[src/rtl/keypad_scanner.sv]
// keypad_scanner: scans a 4x4 active-low key matrix, debounces one key at a time, drives Key[4:0].
// Optional macro KEYPAD_REPEAT_EN adds auto-repeat by dropping Key[4] for one cycle per period.
module keypad_scanner #(
   parameter int SCAN_DIV      = 1000,
   parameter int DEBOUNCE_CNT  = 8,
   parameter int REPEAT_PERIOD = 250
) (
   input  logic       newClock,
   input  logic       reset,
   input  logic [3:0] Row,
   output logic [3:0] Col,
   output logic [4:0] Key
);

   localparam int DIV_W = $clog2(SCAN_DIV) + 1;
   localparam int CNT_W = $clog2(DEBOUNCE_CNT) + 1;
   localparam logic [DIV_W-1:0] DIV_LAST = DIV_W'(SCAN_DIV - 1);
   localparam logic [CNT_W-1:0] DEB_MAX  = CNT_W'(DEBOUNCE_CNT);

   // Out-of-range parameters show up as g_bad_params in the elaborated hierarchy.
   if (SCAN_DIV < 4 || DEBOUNCE_CNT < 1 || REPEAT_PERIOD < 1) begin : g_bad_params
   end

   typedef enum logic [1:0] {
      SCAN     = 2'd0,
      DEBOUNCE = 2'd1,
      HELD     = 2'd2
   } state_t;

   state_t           state, state_nxt;
   logic [DIV_W-1:0] div_cnt;
   logic [3:0]       row_p0, row_p1;
   logic [3:0]       col_cur, col_nxt;
   logic [4:0]       key_cur, key_nxt;
   logic [3:0]       code, code_nxt;
   logic [CNT_W-1:0] stable_cnt, stable_nxt, stable_inc;
   logic [CNT_W-1:0] rel_cnt, rel_nxt, rel_inc;
   logic             sample;
   logic             row_ok;
   logic [1:0]       row_idx;
   logic [1:0]       col_idx;
   logic [3:0]       cur_code;

`ifdef KEYPAD_REPEAT_EN
   localparam int REP_W = $clog2(REPEAT_PERIOD) + 1;
   localparam logic [REP_W-1:0] REP_MAX = REP_W'(REPEAT_PERIOD);
   logic [REP_W-1:0] rep_cnt, rep_nxt, rep_inc;
   logic             gap, gap_nxt;

   function automatic logic [REP_W-1:0] sat_inc_rep(input logic [REP_W-1:0] v);
      return (&v) ? v : v + REP_W'(1);
   endfunction
`endif

   function automatic logic [CNT_W-1:0] sat_inc(input logic [CNT_W-1:0] v);
      return (&v) ? v : v + CNT_W'(1);
   endfunction

   function automatic logic [3:0] rotl(input logic [3:0] c);
      return {c[2:0], c[3]};
   endfunction

   // Stage p0/p1: two-flop synchronizer on the asynchronous row lines
   always_ff @(posedge newClock or posedge reset) begin
      if (reset) begin
         row_p0 <= 4'b1111;
         row_p1 <= 4'b1111;
      end else begin
         row_p0 <= Row;
         row_p1 <= row_p0;
      end
   end

   assign sample = (div_cnt == DIV_LAST);

   // Anything other than exactly one low row is treated as no press (ghost rejection).
   always_comb begin
      row_ok  = 1'b1;
      row_idx = 2'd0;
      case (row_p1)
         4'b1110: row_idx = 2'd0;
         4'b1101: row_idx = 2'd1;
         4'b1011: row_idx = 2'd2;
         4'b0111: row_idx = 2'd3;
         default: row_ok  = 1'b0;
      endcase
   end

   always_comb begin
      col_idx = 2'd0;
      case (col_cur)
         4'b1101: col_idx = 2'd1;
         4'b1011: col_idx = 2'd2;
         4'b0111: col_idx = 2'd3;
         default: col_idx = 2'd0;
      endcase
   end

   assign cur_code   = {col_idx, row_idx};
   assign stable_inc = sat_inc(stable_cnt);
   assign rel_inc    = sat_inc(rel_cnt);
`ifdef KEYPAD_REPEAT_EN
   assign rep_inc    = sat_inc_rep(rep_cnt);
`endif

   always_comb begin
      state_nxt  = state;
      col_nxt    = col_cur;
      key_nxt    = key_cur;
      code_nxt   = code;
      stable_nxt = stable_cnt;
      rel_nxt    = rel_cnt;
`ifdef KEYPAD_REPEAT_EN
      rep_nxt    = rep_cnt;
      gap_nxt    = 1'b0;
      if (gap) begin
         key_nxt = {1'b1, code};
      end
`endif
      if (sample) begin
         case (state)
            SCAN: begin
               if (row_ok) begin
                  code_nxt   = cur_code;
                  stable_nxt = CNT_W'(1);
                  if (DEBOUNCE_CNT == 1) begin
                     state_nxt = HELD;
                     key_nxt   = {1'b1, cur_code};
                     rel_nxt   = '0;
`ifdef KEYPAD_REPEAT_EN
                     rep_nxt   = '0;
`endif
                  end else begin
                     state_nxt = DEBOUNCE;
                  end
               end else begin
                  col_nxt = rotl(col_cur);
               end
            end
            DEBOUNCE: begin
               if (row_ok && (cur_code == code)) begin
                  stable_nxt = stable_inc;
                  if (stable_inc >= DEB_MAX) begin
                     state_nxt = HELD;
                     key_nxt   = {1'b1, code};
                     rel_nxt   = '0;
`ifdef KEYPAD_REPEAT_EN
                     rep_nxt   = '0;
`endif
                  end
               end else begin
                  stable_nxt = '0;
                  col_nxt    = rotl(col_cur);
                  state_nxt  = SCAN;
               end
            end
            HELD: begin
               // A different valid code still counts as held; only empty samples release.
               if (!row_ok && (rel_inc >= DEB_MAX)) begin
                  key_nxt    = 5'b00000;
                  col_nxt    = rotl(col_cur);
                  state_nxt  = SCAN;
                  rel_nxt    = '0;
                  stable_nxt = '0;
`ifdef KEYPAD_REPEAT_EN
                  rep_nxt    = '0;
`endif
               end else begin
                  rel_nxt = row_ok ? '0 : rel_inc;
`ifdef KEYPAD_REPEAT_EN
                  if (rep_inc >= REP_MAX) begin
                     rep_nxt = '0;
                     key_nxt = 5'b00000;
                     gap_nxt = 1'b1;
                  end else begin
                     rep_nxt = rep_inc;
                  end
`endif
               end
            end
            default: state_nxt = SCAN;
         endcase
      end
   end

   // Control state: divider, FSM, column drive, counters and the Key register
   always_ff @(posedge newClock or posedge reset) begin
      if (reset) begin
         state      <= SCAN;
         div_cnt    <= '0;
         col_cur    <= 4'b1110;
         key_cur    <= 5'b00000;
         stable_cnt <= '0;
         rel_cnt    <= '0;
`ifdef KEYPAD_REPEAT_EN
         rep_cnt    <= '0;
         gap        <= 1'b0;
`endif
      end else begin
         state      <= state_nxt;
         div_cnt    <= sample ? '0 : div_cnt + DIV_W'(1);
         col_cur    <= col_nxt;
         key_cur    <= key_nxt;
         stable_cnt <= stable_nxt;
         rel_cnt    <= rel_nxt;
`ifdef KEYPAD_REPEAT_EN
         rep_cnt    <= rep_nxt;
         gap        <= gap_nxt;
`endif
      end
   end

   // Latched code is pure data; it is only read after SCAN has written it.
   always_ff @(posedge newClock) begin
      code <= code_nxt;
   end

   assign Col = col_cur;
   assign Key = key_cur;

endmodule

[config.mk]
export PLATFORM = ihp-sg13g2
export DESIGN_NAME = keypad_scanner
export DESIGN_NICKNAME = d
export VERILOG_FILES = /design/src/rtl/keypad_scanner.sv
export SDC_FILE = /design/constraint.sdc
export NUM_CORES = 1
export LEC_CHECK = 0
export BUFFER_PORTS_ARGS = -buffer_cell sg13g2_buf_2
export CAP_MARGIN = 15
export CORE_MARGIN = 20
export CORE_UTILIZATION = 25
export DETAILED_ROUTE_END_ITERATION = 10
export PLACE_DENSITY = 0.4
export SLEW_MARGIN = 25
export SYNTH_ARGS = -nofsm -noshare
export SYNTH_HDL_FRONTEND = slang
export SYNTH_SLANG_ARGS = --single-unit
[constraint.sdc]
create_clock -name newClock -period 3.57 [get_ports newClock]
set_clock_uncertainty 0.05 [all_clocks]
set_input_delay 0.5355 -clock newClock [delete_from_list [all_inputs] [get_ports newClock]]
set_output_delay 0.5355 -clock newClock [all_outputs]
set_load 0.02 [all_outputs]
==> flow_metrics.py, run 1 <==
metrics = {
    "outcome": {
        "outcome": "complete, no violations",
    },
    "floorplanning": {
        "io_pins": 15,
        "dieArea_um2": 27000,
        "row_count": 32,
        "chipWidth_um": 164,
        "initial_utilization_pct": 25.8,
        "die-height_um": 164,
        "tap_cells": 0,
        "coreArea_um2": 15000,
    },
    "synth": {
        "yosys.area.top_type_share_pct": 52.0,
        "ys_types": 31,
        "ys_top_cells_by_area": "dfrbpq_1 (52%), mux2_1 (7.0%), xnor2_1 (3.8%)",
        "syn_area_um2": 3860,
        "syn_area_per_cell_um2": 18.0,
        "syn_inst": 215,
        "ys_seq_area_share_pct": 52.0,
        "synth-main-ff-cell": "dfrbpq_1",
        "synth_common_cells": "dfrbpq_1 (41), nor2_1 (19), inv_1 (17)",
        "synth_most_common_cell": "dfrbpq_1",
        "yosys_warnings": 1,
        "yosysTopAreaCell": "dfrbpq_1",
        "synth_seq_cells": 41,
    },
    "detailed_routing": {
        "wl_metal2_um": 3060,
        "vias": 1530,
        "drt_iter0_drc": 37,
        "dr_wl_metal3_um": 2810,
        "wl_metal4_um": 56,
        "totalWireLength_um": 5930,
        "drc_errors": 0,
        "route.antenna.remaining_nets": 0,
        "wire_per_inst_um": 24.0,
        "vias_per_cell": 6.19,
        "firstDrtPassIters": 4,
        "top_layer_used": "Metal4",
    },
    "worst_hold_path": {
        "min_path_type": "reg -> reg",
        "hold_start": "row_p0[2]",
    },
    "critical_path": {
        "cp-start-kind": "flip-flop",
        "critical_path_class": "reg -> reg",
        "cp-endpoint": "Col[1]",
        "cp_max_fo": 8,
        "r2r_slack_ns": 1.90,
        "crit_required_ns": 3.64,
        "reg2reg_to": "Col[1]",
        "reg2reg_depth": 7,
        "crit_path_start": "Col[1]",
        "endpoint_kind": "flip-flop",
        "r2r_start": "Col[1]",
        "cp.arrival_ns": 1.73,
    },
    "placed_design": {
        "place.gp.congestion": 0.470,
        "placed_cell_area_um2": 3920,
        "numPortBuffers": 14,
        "hpwl_um": 4310,
    },
    "timing": {
        "drv_slew": 0,
        "setup_tns_ns": 0,
        "max_freq_ghz": 0.600,
        "finalSetupViolCount": 0,
        "timing.final.crit_share_pct": 46.7,
        "rsz0062_at_grt": "no",
        "tightest_slew_ns": 0.370,
        "final.min_clock_period_ns": 1.67,
        "slew-limit-headroom_pct": 85.3,
        "drv_fanout": 0,
        "hold_viol": 0,
    },
    "clock_tree": {
        "hold_buffers": 0,
        "cts.sinks": 41,
        "clkLatencyLatePin_ns": 0.23,
        "clkTransAtPathRegs_ns": 0.05,
        "cts_max_level": 3,
        "clockRootBuffer": "buf_4",
        "cts_resized": 0,
        "cts_setup_buffers": 0,
        "clockBufferDepth": 2,
        "tritoncts": "done",
        "numCtsBuffers": 9,
    },
    "cells_and_area": {
        "design_area_um2": 4090,
        "final_layout_size_suffix_gt1_share_pct": 9.72,
        "antenna_cells": 0,
        "areaGrowthSynthToFinish_pct": 5.78,
        "nets": 248,
    },
    "global_route": {
        "overflow": 0,
        "grt_first_pass_wirelength_um": 9730,
        "grt_usage_pct": 3.30,
        "grt_antenna_before_repair": 0,
        "grt_pass1_vias": 1604,
        "grt_max_degree": 9,
    },
    "flow_run": {
        "max_cap_viol_count": 0,
    },
    "pwr": {
        "p_sw_uw": 127,
        "comb_power_share_pct": 2.2,
        "p_per_area_nw_per_um2": 208,
        "seqPwrFrac_pct": 72.8,
        "swShare_pct": 14.9,
        "ir_drop_v": 0.00282,
        "p_int_uw": 722,
        "power_uw": 850,
        "p_leak_nw": 692,
        "clkPwrFrac_pct": 25.0,
    },
}
==> cells in the final DEF, fill, tap and decap left out, drive strengths merged <==
cell type	count
a22oi	3
and4	2
or4	1
nor2b	15
and2	2
o21ai	11
a21o	4
nor4	4
tiehi	4
and3	6
nand3	6
nand4	5
nand2b	3
nand3b	3
mux2	15
inv	24
a221oi	3
nor2	19
or3	1
buf	32
a21oi	9
or2	4
xor2	5
nor3	4
nand2	11
dfrbpq	41
xnor2	10
==> cell type report <==
| cell class | count | area [µm²] |
|---|---|---|
| Clock inverter | 7 | 38.1 |
| Clock buffer | 9 | 131 |
| Timing Repair Buffer | 23 | 192 |
| Inverter | 17 | 92.5 |
| Tie cell | 4 | 29.0 |
| Multi-Input combinational cell | 146 | 1590 |
| Fill cell | 1026 | 10900 |
| Sequential cell | 41 | 2010 |
==> layer usage <==
layer,vias up,track usage [%]
Metal5,-,0
Metal2,694,7.67
Metal4,0,0
Metal3,20,5.72
Metal1,816,-
==> logic make-up (layout without fill, tap and decap cells) <==
family	count (synthesis)	after routing	synth area share (%)
DFF	41	41	52.0
other	1	4	0.188
and+or+nand+nor	86	86	20.6
muxes	15	15	7.05
buffers and inverters	27	56	6.53
AOI/OAI and AO/OA	30	30	7.98
xor gates and xnor gates	15	15	5.64
==> registers in the layout, indices dropped and copies added (netlist names) <==
register	count
code	4
row_p0	4
Key	5
row_p1	4
Col	4
stable_cnt	4
rel_cnt	3
state	2
div_cnt	11
==> per-stage QoR <==
| stage | cells | hold slack (ns) | worst slack (ns) | utilization [%] |
|---|---|---|---|---|
| 2_1_floorplan | 218 | 0.134 | 2.13 | - |
| 3_3_place_gp | 231 | 0.136 | 1.95 | 26.2 |
| 3_5_place_dp | 231 | 0.136 | 1.89 | 26.2 |
| 4_1_cts | 247 | 0.149 | 1.86 | 27.3 |
| 5_1_grt | 247 | 0.152 | 1.70 | 27.3 |
| 6_report | 247 | 0.147 | 1.90 | 27.3 |
==> critical path, stage by stage (launching register included) <==
cell	delay, ns
dfrbpq_1	0.20
buf_1	0.16
or3_2	0.14
nand4_1	0.11
a221oi_1	0.21
nand3b_1	0.18
nand4_1	0.29
mux2_1	0.20
==> worst min path at each step <==
stage | end | slack (ns) | cells after the start
floorplan | row_p1[0] | 0.13 | 0
global placement | row_p1[1] | 0.14 | 0
detailed placement | row_p1[0] | 0.14 | 0
CTS | row_p1[2] | 0.15 | 0
global route | row_p1[2] | 0.15 | 0
finish | row_p1[2] | 0.15 | 0
==> power groups by stage <==
stage          sequential (mW)  clock (mW)  combinational (mW)
2_1_floorplan            0.625           0              0.0147
3_3_place_gp             0.627           0              0.0187
3_5_place_dp             0.627           0              0.0190
4_1_cts                  0.618       0.225              0.0190
5_1_grt                  0.618       0.245              0.0212
6_report                 0.619       0.212              0.0187
(Power assumes the default switching activity.)
==> run 2, diff against run 1 <==
Settings changed: PLACE_DENSITY 0.4 to 0.41.
Clock period 3.57 ns to 1.3 ns, I/O delays scaled along.
==> run 2 against run 1 <==
Critical path depth grew 1; critical endpoint is now Key[1]; critical path type unchanged; the run now ends with setup timing unresolved; count of clock-buffer cells in the layout is the same; register-to-register slack lost 1.9 ns; non-clock buffer count grew 65; largest power group unchanged; worst hold slack lost 0.13 ns.
==> flow_metrics.py, run 2 (same netlist as run 1, synthesis figures left out) <==
metrics = {
    "outcome": {
        "outcome": "finished with violations",
        "violations": "setup timing",
    },
    "floorplanning": {
        "io_pins": 15,
        "coreArea_um2": 15000,
        "row_count": 32,
        "die-height_um": 164,
        "initial_utilization_pct": 25.8,
        "dieArea_um2": 27000,
        "chipWidth_um": 164,
        "tap_cells": 0,
    },
    "detailed_routing": {
        "wl_metal4_um": 52,
        "wire_per_inst_um": 20.3,
        "drt_iter0_drc": 50,
        "wl_metal2_um": 3310,
        "drc_errors": 0,
        "firstDrtPassIters": 4,
        "route.antenna.remaining_nets": 0,
        "vias": 1689,
        "totalWireLength_um": 6350,
        "vias_per_cell": 5.41,
        "dr_wl_metal3_um": 2990,
    },
    "pwr": {
        "power_mw": 2.36,
        "ir_drop_v": 0.00580,
        "p_leak_nw": 652,
        "p_per_area_nw_per_um2": 492,
    },
    "critical_path": {
        "crit_top_cell": "nand3b_1",
        "cp-start-kind": "flip-flop",
        "crit_chain": "buf_2, nand3b_1, o21ai_1, a221oi_1, buf_1, nand3b_1, or2_2, mux2_1",
        "cp.arrival_ns": 1.40,
        "max_stage_delay_ns": 0.22,
        "crit_required_ns": 1.37,
        "worst_path_max_delay_cell": "dfrbpq_2",
        "critical_path_class": "reg -> reg",
        "cp_max_fo": 7,
        "endpoint_kind": "flip-flop",
    },
    "clock_tree": {
        "cts_max_level": 3,
        "numCtsBuffers": 9,
        "clockBufferDepth": 2,
        "tritoncts": "done",
        "clkLatencyLatePin_ns": 0.24,
        "clkTransAtPathRegs_ns": 0.05,
        "cts.sinks": 41,
        "clockRootBuffer": "buf_4",
    },
    "timing": {
        "finalSetupViolCount": 5,
        "drv_slew": 0,
        "hold_viol": 0,
        "timing.final.crit_share_pct": 102,
        "rsz0062_at_grt": "yes",
        "final.min_clock_period_ns": 1.33,
        "drv_fanout": 0,
        "setup_slack_ns": -0.0299,
        "max_freq_ghz": 0.752,
        "slew-limit-headroom_pct": 91.4,
        "tightest_slew_ns": 0.216,
    },
    "placed_design": {
        "numPortBuffers": 14,
        "place.gp.congestion": 0.480,
        "hpwl_um": 4630,
    },
    "cells_and_area": {
        "nFillCells": 1015,
        "multi_input_area_um2": 1680,
        "final_cell_mix": "buf_1 (56), dfrbpq_1 (32), inv_1 (24)",
        "largest_register_ff_count": 11,
        "areaGrowthSynthToFinish_pct": 24.0,
        "mostFrequentLayoutCell": "buf_1",
        "final_layout_size_suffix_gt1_share_pct": 19.9,
        "fin_util_pct": 32.0,
        "regMostFlops": "div_cnt",
        "nets": 313,
        "seq_area_um2": 2020,
        "antenna_cells": 0,
    },
    "global_route": {
        "grt_antenna_before_repair": 0,
        "grt_usage_pct": 3.40,
        "grt_max_degree": 9,
        "grt_pass1_vias": 1811,
        "grt_first_pass_wirelength_um": 10200,
        "overflow": 0,
    },
    "worst_hold_path": {
        "min_path_type": "in -> reg",
    },
    "flow_run": {
        "max_cap_viol_count": 0,
    },
}
-- run 2: where the power goes --
group / total (mW) / switching, mW / internal (mW)
Sequential: 1.70 / 0.00406 / 1.69
Clock: 0.578 / 0.307 / 0.270
Combinational: 0.0831 / 0.0405 / 0.0426
Total: 2.36 / 0.352 / 2.01
-- run 2: layer usage --
metal   part of all wire, %  up-vias  track usage (%)
Metal2                   52      727             7.99
Metal4                 0.82        0                0
Metal1                    -      946                -
Metal5                    0        -                0
Metal3                   47       16             5.85
-- run 2: worst max-delay path, delay by kind of cell (launching register included) --
kind	cells	cell delay (ns)
simple gates	3	0.45
flops	1	0.22
compound gates	2	0.17
mux	1	0.15
buf+inv	2	0.18
-- run 2: what timing repair did --
action | 4_1_cts | 5_1_grt
pin swaps | 14 | 9
resized for setup | 14 | 13
setup buffers | 7 | 3
endpoints found under the hold margin | 3 | 0
endpoints found under the setup margin | 22 | 24
hold buffers | 3 | 0
-- run 2: final cells by class --
cell class | instances | area share (%)
Timing Repair Buffer | 88 | 16.5
Clock inverter | 7 | 0.795
Multi-Input combinational cell | 146 | 35.1
Sequential cell | 41 | 42.3
Inverter | 17 | 1.93
Tie cell | 4 | 0.606
Clock buffer | 9 | 2.73
-- run 2: final timing paths --
path / startpoint / to / slack (ns) / cells past startpoint
min in group asynchronous: reset / div_cnt[2] / 0.27 / 2
max: Col[3] / Key[1] / -0.03 / 8
min reg2reg: row_p0[1] / row_p1[1] / 0.15 / 0
max in group asynchronous: reset / div_cnt[0] / 0.65 / 3
min: Row[2] / row_p0[2] / 0.02 / 2
max reg2reg: Col[3] / Key[1] / -0.03 / 8
-- run 2: metrics by stage --
stage,TNS (ns),cell area (µm²),setup WS (ns),std cells,hold WS [ns]
floorplan,-0.265,3950,-0.0730,218,0.134
global placement,-1.56,4350,-0.145,283,0.136
detailed placement,-1.65,4350,-0.142,283,0.135
CTS,-0.387,4710,-0.0721,309,0.00108
global route,-1.67,4790,-0.152,312,0.00175
finish,-0.119,4790,-0.0299,312,0.0189
==> run 3, diff against run 2 <==
--- a/config.mk
+++ b/config.mk
@@ -8,3 +8,2 @@
 export BUFFER_PORTS_ARGS = -buffer_cell sg13g2_buf_2
-export CAP_MARGIN = 15
 export CORE_MARGIN = 20
--- a/constraint.sdc
+++ b/constraint.sdc
@@ -4,2 +4,2 @@
 set_output_delay 0.195 -clock newClock [all_outputs]
-set_load 0.02 [all_outputs]
+set_load 0.05 [all_outputs]
==> run 3 against run 2 <==
The run still ends with setup timing unresolved; sequential cell count unchanged; final area decreased by 2.0%; largest power group unchanged; first-iteration DRC count decreased by 34%; final cell count decreased by 1.9%.
==> flow_metrics.py, run 3 (same netlist as run 1, synthesis figures left out) <==
metrics = {
    "outcome": {
        "violations": "setup timing",
        "outcome": "finished with violations",
    },
    "timing": {
        "final.min_clock_period_ns": 1.35,
        "tightest_slew_ns": 0.249,
        "drv_fanout": 0,
        "drv_slew": 0,
        "setup_tns_ns": -0.352,
        "setup_slack_ns": -0.0450,
        "max_freq_ghz": 0.743,
        "rsz0062_at_grt": "yes",
        "whs_ns": 0.0188,
        "hold_viol": 0,
        "finalSetupViolCount": 12,
        "timing.final.crit_share_pct": 103,
        "slew-limit-headroom_pct": 90.1,
    },
    "cells_and_area": {
        "nets": 307,
        "largest_register_ff_count": 11,
        "multi_input_area_um2": 1670,
        "regMostFlops": "div_cnt",
        "seq_area_um2": 2020,
        "antenna_cells": 0,
        "nFillCells": 1010,
        "areaGrowthSynthToFinish_pct": 21.5,
        "mostFrequentLayoutCell": "buf_1",
        "final_layout_size_suffix_gt1_share_pct": 19.6,
        "final_cell_mix": "buf_1 (53), dfrbpq_1 (33), inv_1 (23), buf_2 (23), nor2_1 (17)",
    },
    "critical_path": {
        "crit_required_ns": 1.38,
        "reg2reg_to": "stable_cnt[3]",
        "r2r_slack_ns": -0.05,
        "critical_path_class": "reg -> reg",
        "cp_max_fo": 3,
        "r2r_start": "row_p1[2]",
        "endpoint_kind": "flip-flop",
        "cp-start-kind": "flip-flop",
        "cp.arrival_ns": 1.42,
        "crit_path_start": "row_p1[2]",
        "reg2reg_depth": 7,
        "cp-endpoint": "stable_cnt[3]",
    },
    "global_route": {
        "grt_antenna_before_repair": 0,
        "grt_max_degree": 9,
        "grt_first_pass_wirelength_um": 10100,
        "grt_pass1_vias": 1692,
        "overflow": 0,
        "grt_usage_pct": 3.36,
    },
    "detailed_routing": {
        "totalWireLength_um": 6270,
        "dr_wl_metal3_um": 2770,
        "wl_metal2_um": 3440,
        "firstDrtPassIters": 4,
        "vias": 1630,
        "route.antenna.remaining_nets": 0,
        "drt_iter0_drc": 33,
        "drc_errors": 0,
        "wl_metal4_um": 60,
        "wire_per_inst_um": 20.5,
        "vias_per_cell": 5.33,
    },
    "placed_design": {
        "numPortBuffers": 14,
        "hpwl_um": 4550,
        "place.gp.congestion": 0.473,
    },
    "pwr": {
        "swShare_pct": 14.9,
        "p_sw_uw": 351,
        "p_leak_nw": 658,
        "p_per_area_nw_per_um2": 501,
        "power_mw": 2.35,
        "seqPwrFrac_pct": 72.3,
        "p_int_mw": 2.00,
        "ir_drop_v": 0.00532,
        "clkPwrFrac_pct": 24.7,
        "comb_power_share_pct": 3.0,
    },
    "clock_tree": {
        "clockRootBuffer": "buf_4",
        "clkLatencyLatePin_ns": 0.24,
        "clkTransAtPathRegs_ns": 0.05,
        "clockBufferDepth": 2,
        "cts_max_level": 3,
        "numCtsBuffers": 9,
        "tritoncts": "done",
        "cts.sinks": 41,
    },
    "floorplanning": {
        "tap_cells": 0,
        "io_pins": 15,
        "row_count": 32,
        "die-height_um": 164,
        "initial_utilization_pct": 25.8,
        "chipWidth_um": 164,
        "coreArea_um2": 15000,
        "dieArea_um2": 27000,
    },
    "worst_hold_path": {
        "min_path_type": "in -> reg",
    },
    "flow_run": {
        "max_cap_viol_count": 0,
    },
}
==> run 3: cell type report <==
type	instances	share of cell area (%)
Clock inverter	7	0.812
Multi-Input combinational cell	146	35.6
Sequential cell	41	43.1
Clock buffer	9	2.78
Tie cell	4	0.618
Timing Repair Buffer	82	15.0
Inverter	17	2.09
==> run 3: how the worst min path moves through the flow <==
stage                      endpoint  cells after the start       from
final                     row_p0[3]                      2     Row[3]
after floorplan           row_p1[0]                      0  row_p0[0]
after detailed placement  row_p1[0]                      0  row_p0[0]
after global placement    row_p1[0]                      0  row_p0[0]
after global routing      row_p0[3]                      2     Row[3]
after CTS                 row_p0[1]                      2     Row[1]
==> run 3: timing repair <==
item,CTS,global route
setup buffers,6,4
gates resized for setup,14,11
pin swaps,9,11
endpoints found under the hold margin,0,2
hold buffers,0,2
setup endpoints to repair,22,24
==> run 3: through the flow <==
stage | std cells | util [%] | setup WS, ns | cell area, µm²
after global placement | 279 | 28.8 | -0.144 | 4320
after floorplan | 218 | - | -0.0730 | 3960
after CTS | 301 | 30.7 | -0.0509 | 4590
final | 306 | 31.3 | -0.0450 | 4690
after global routing | 306 | 31.3 | -0.155 | 4690
after detailed placement | 279 | 28.8 | -0.130 | 4320
==> run 3: worst max-delay path, stage by stage, from the launching register on <==
cell and delay, ns:
dfrbpq_2 0.20, xor2_1 0.10, mux2_1 0.14, a221oi_1 0.21
buf_1 0.12, mux2_1 0.16, nor2_2 0.09, mux2_1 0.17
==> run 3: power groups by stage <==
| stage | Sequential [mW] | Clock [mW] | Combinational, mW |
|---|---|---|---|
| 6_report | 1.70 | 0.581 | 0.0713 |
| 5_1_grt | 1.70 | 0.660 | 0.0799 |
| 4_1_cts | 1.70 | 0.610 | 0.0674 |
| 3_5_place_dp | 1.72 | 0 | 0.0663 |
| 3_3_place_gp | 1.72 | 0 | 0.0658 |
| 2_1_floorplan | 1.72 | 0 | 0.0448 |
==> run 3: metal layers <==
metal	vias up	global-route usage, %	share of wire, %
Metal5	-	0	0
Metal4	0	0	0.96
Metal3	4	5.73	44
Metal2	693	7.94	55
Metal1	933	-	-
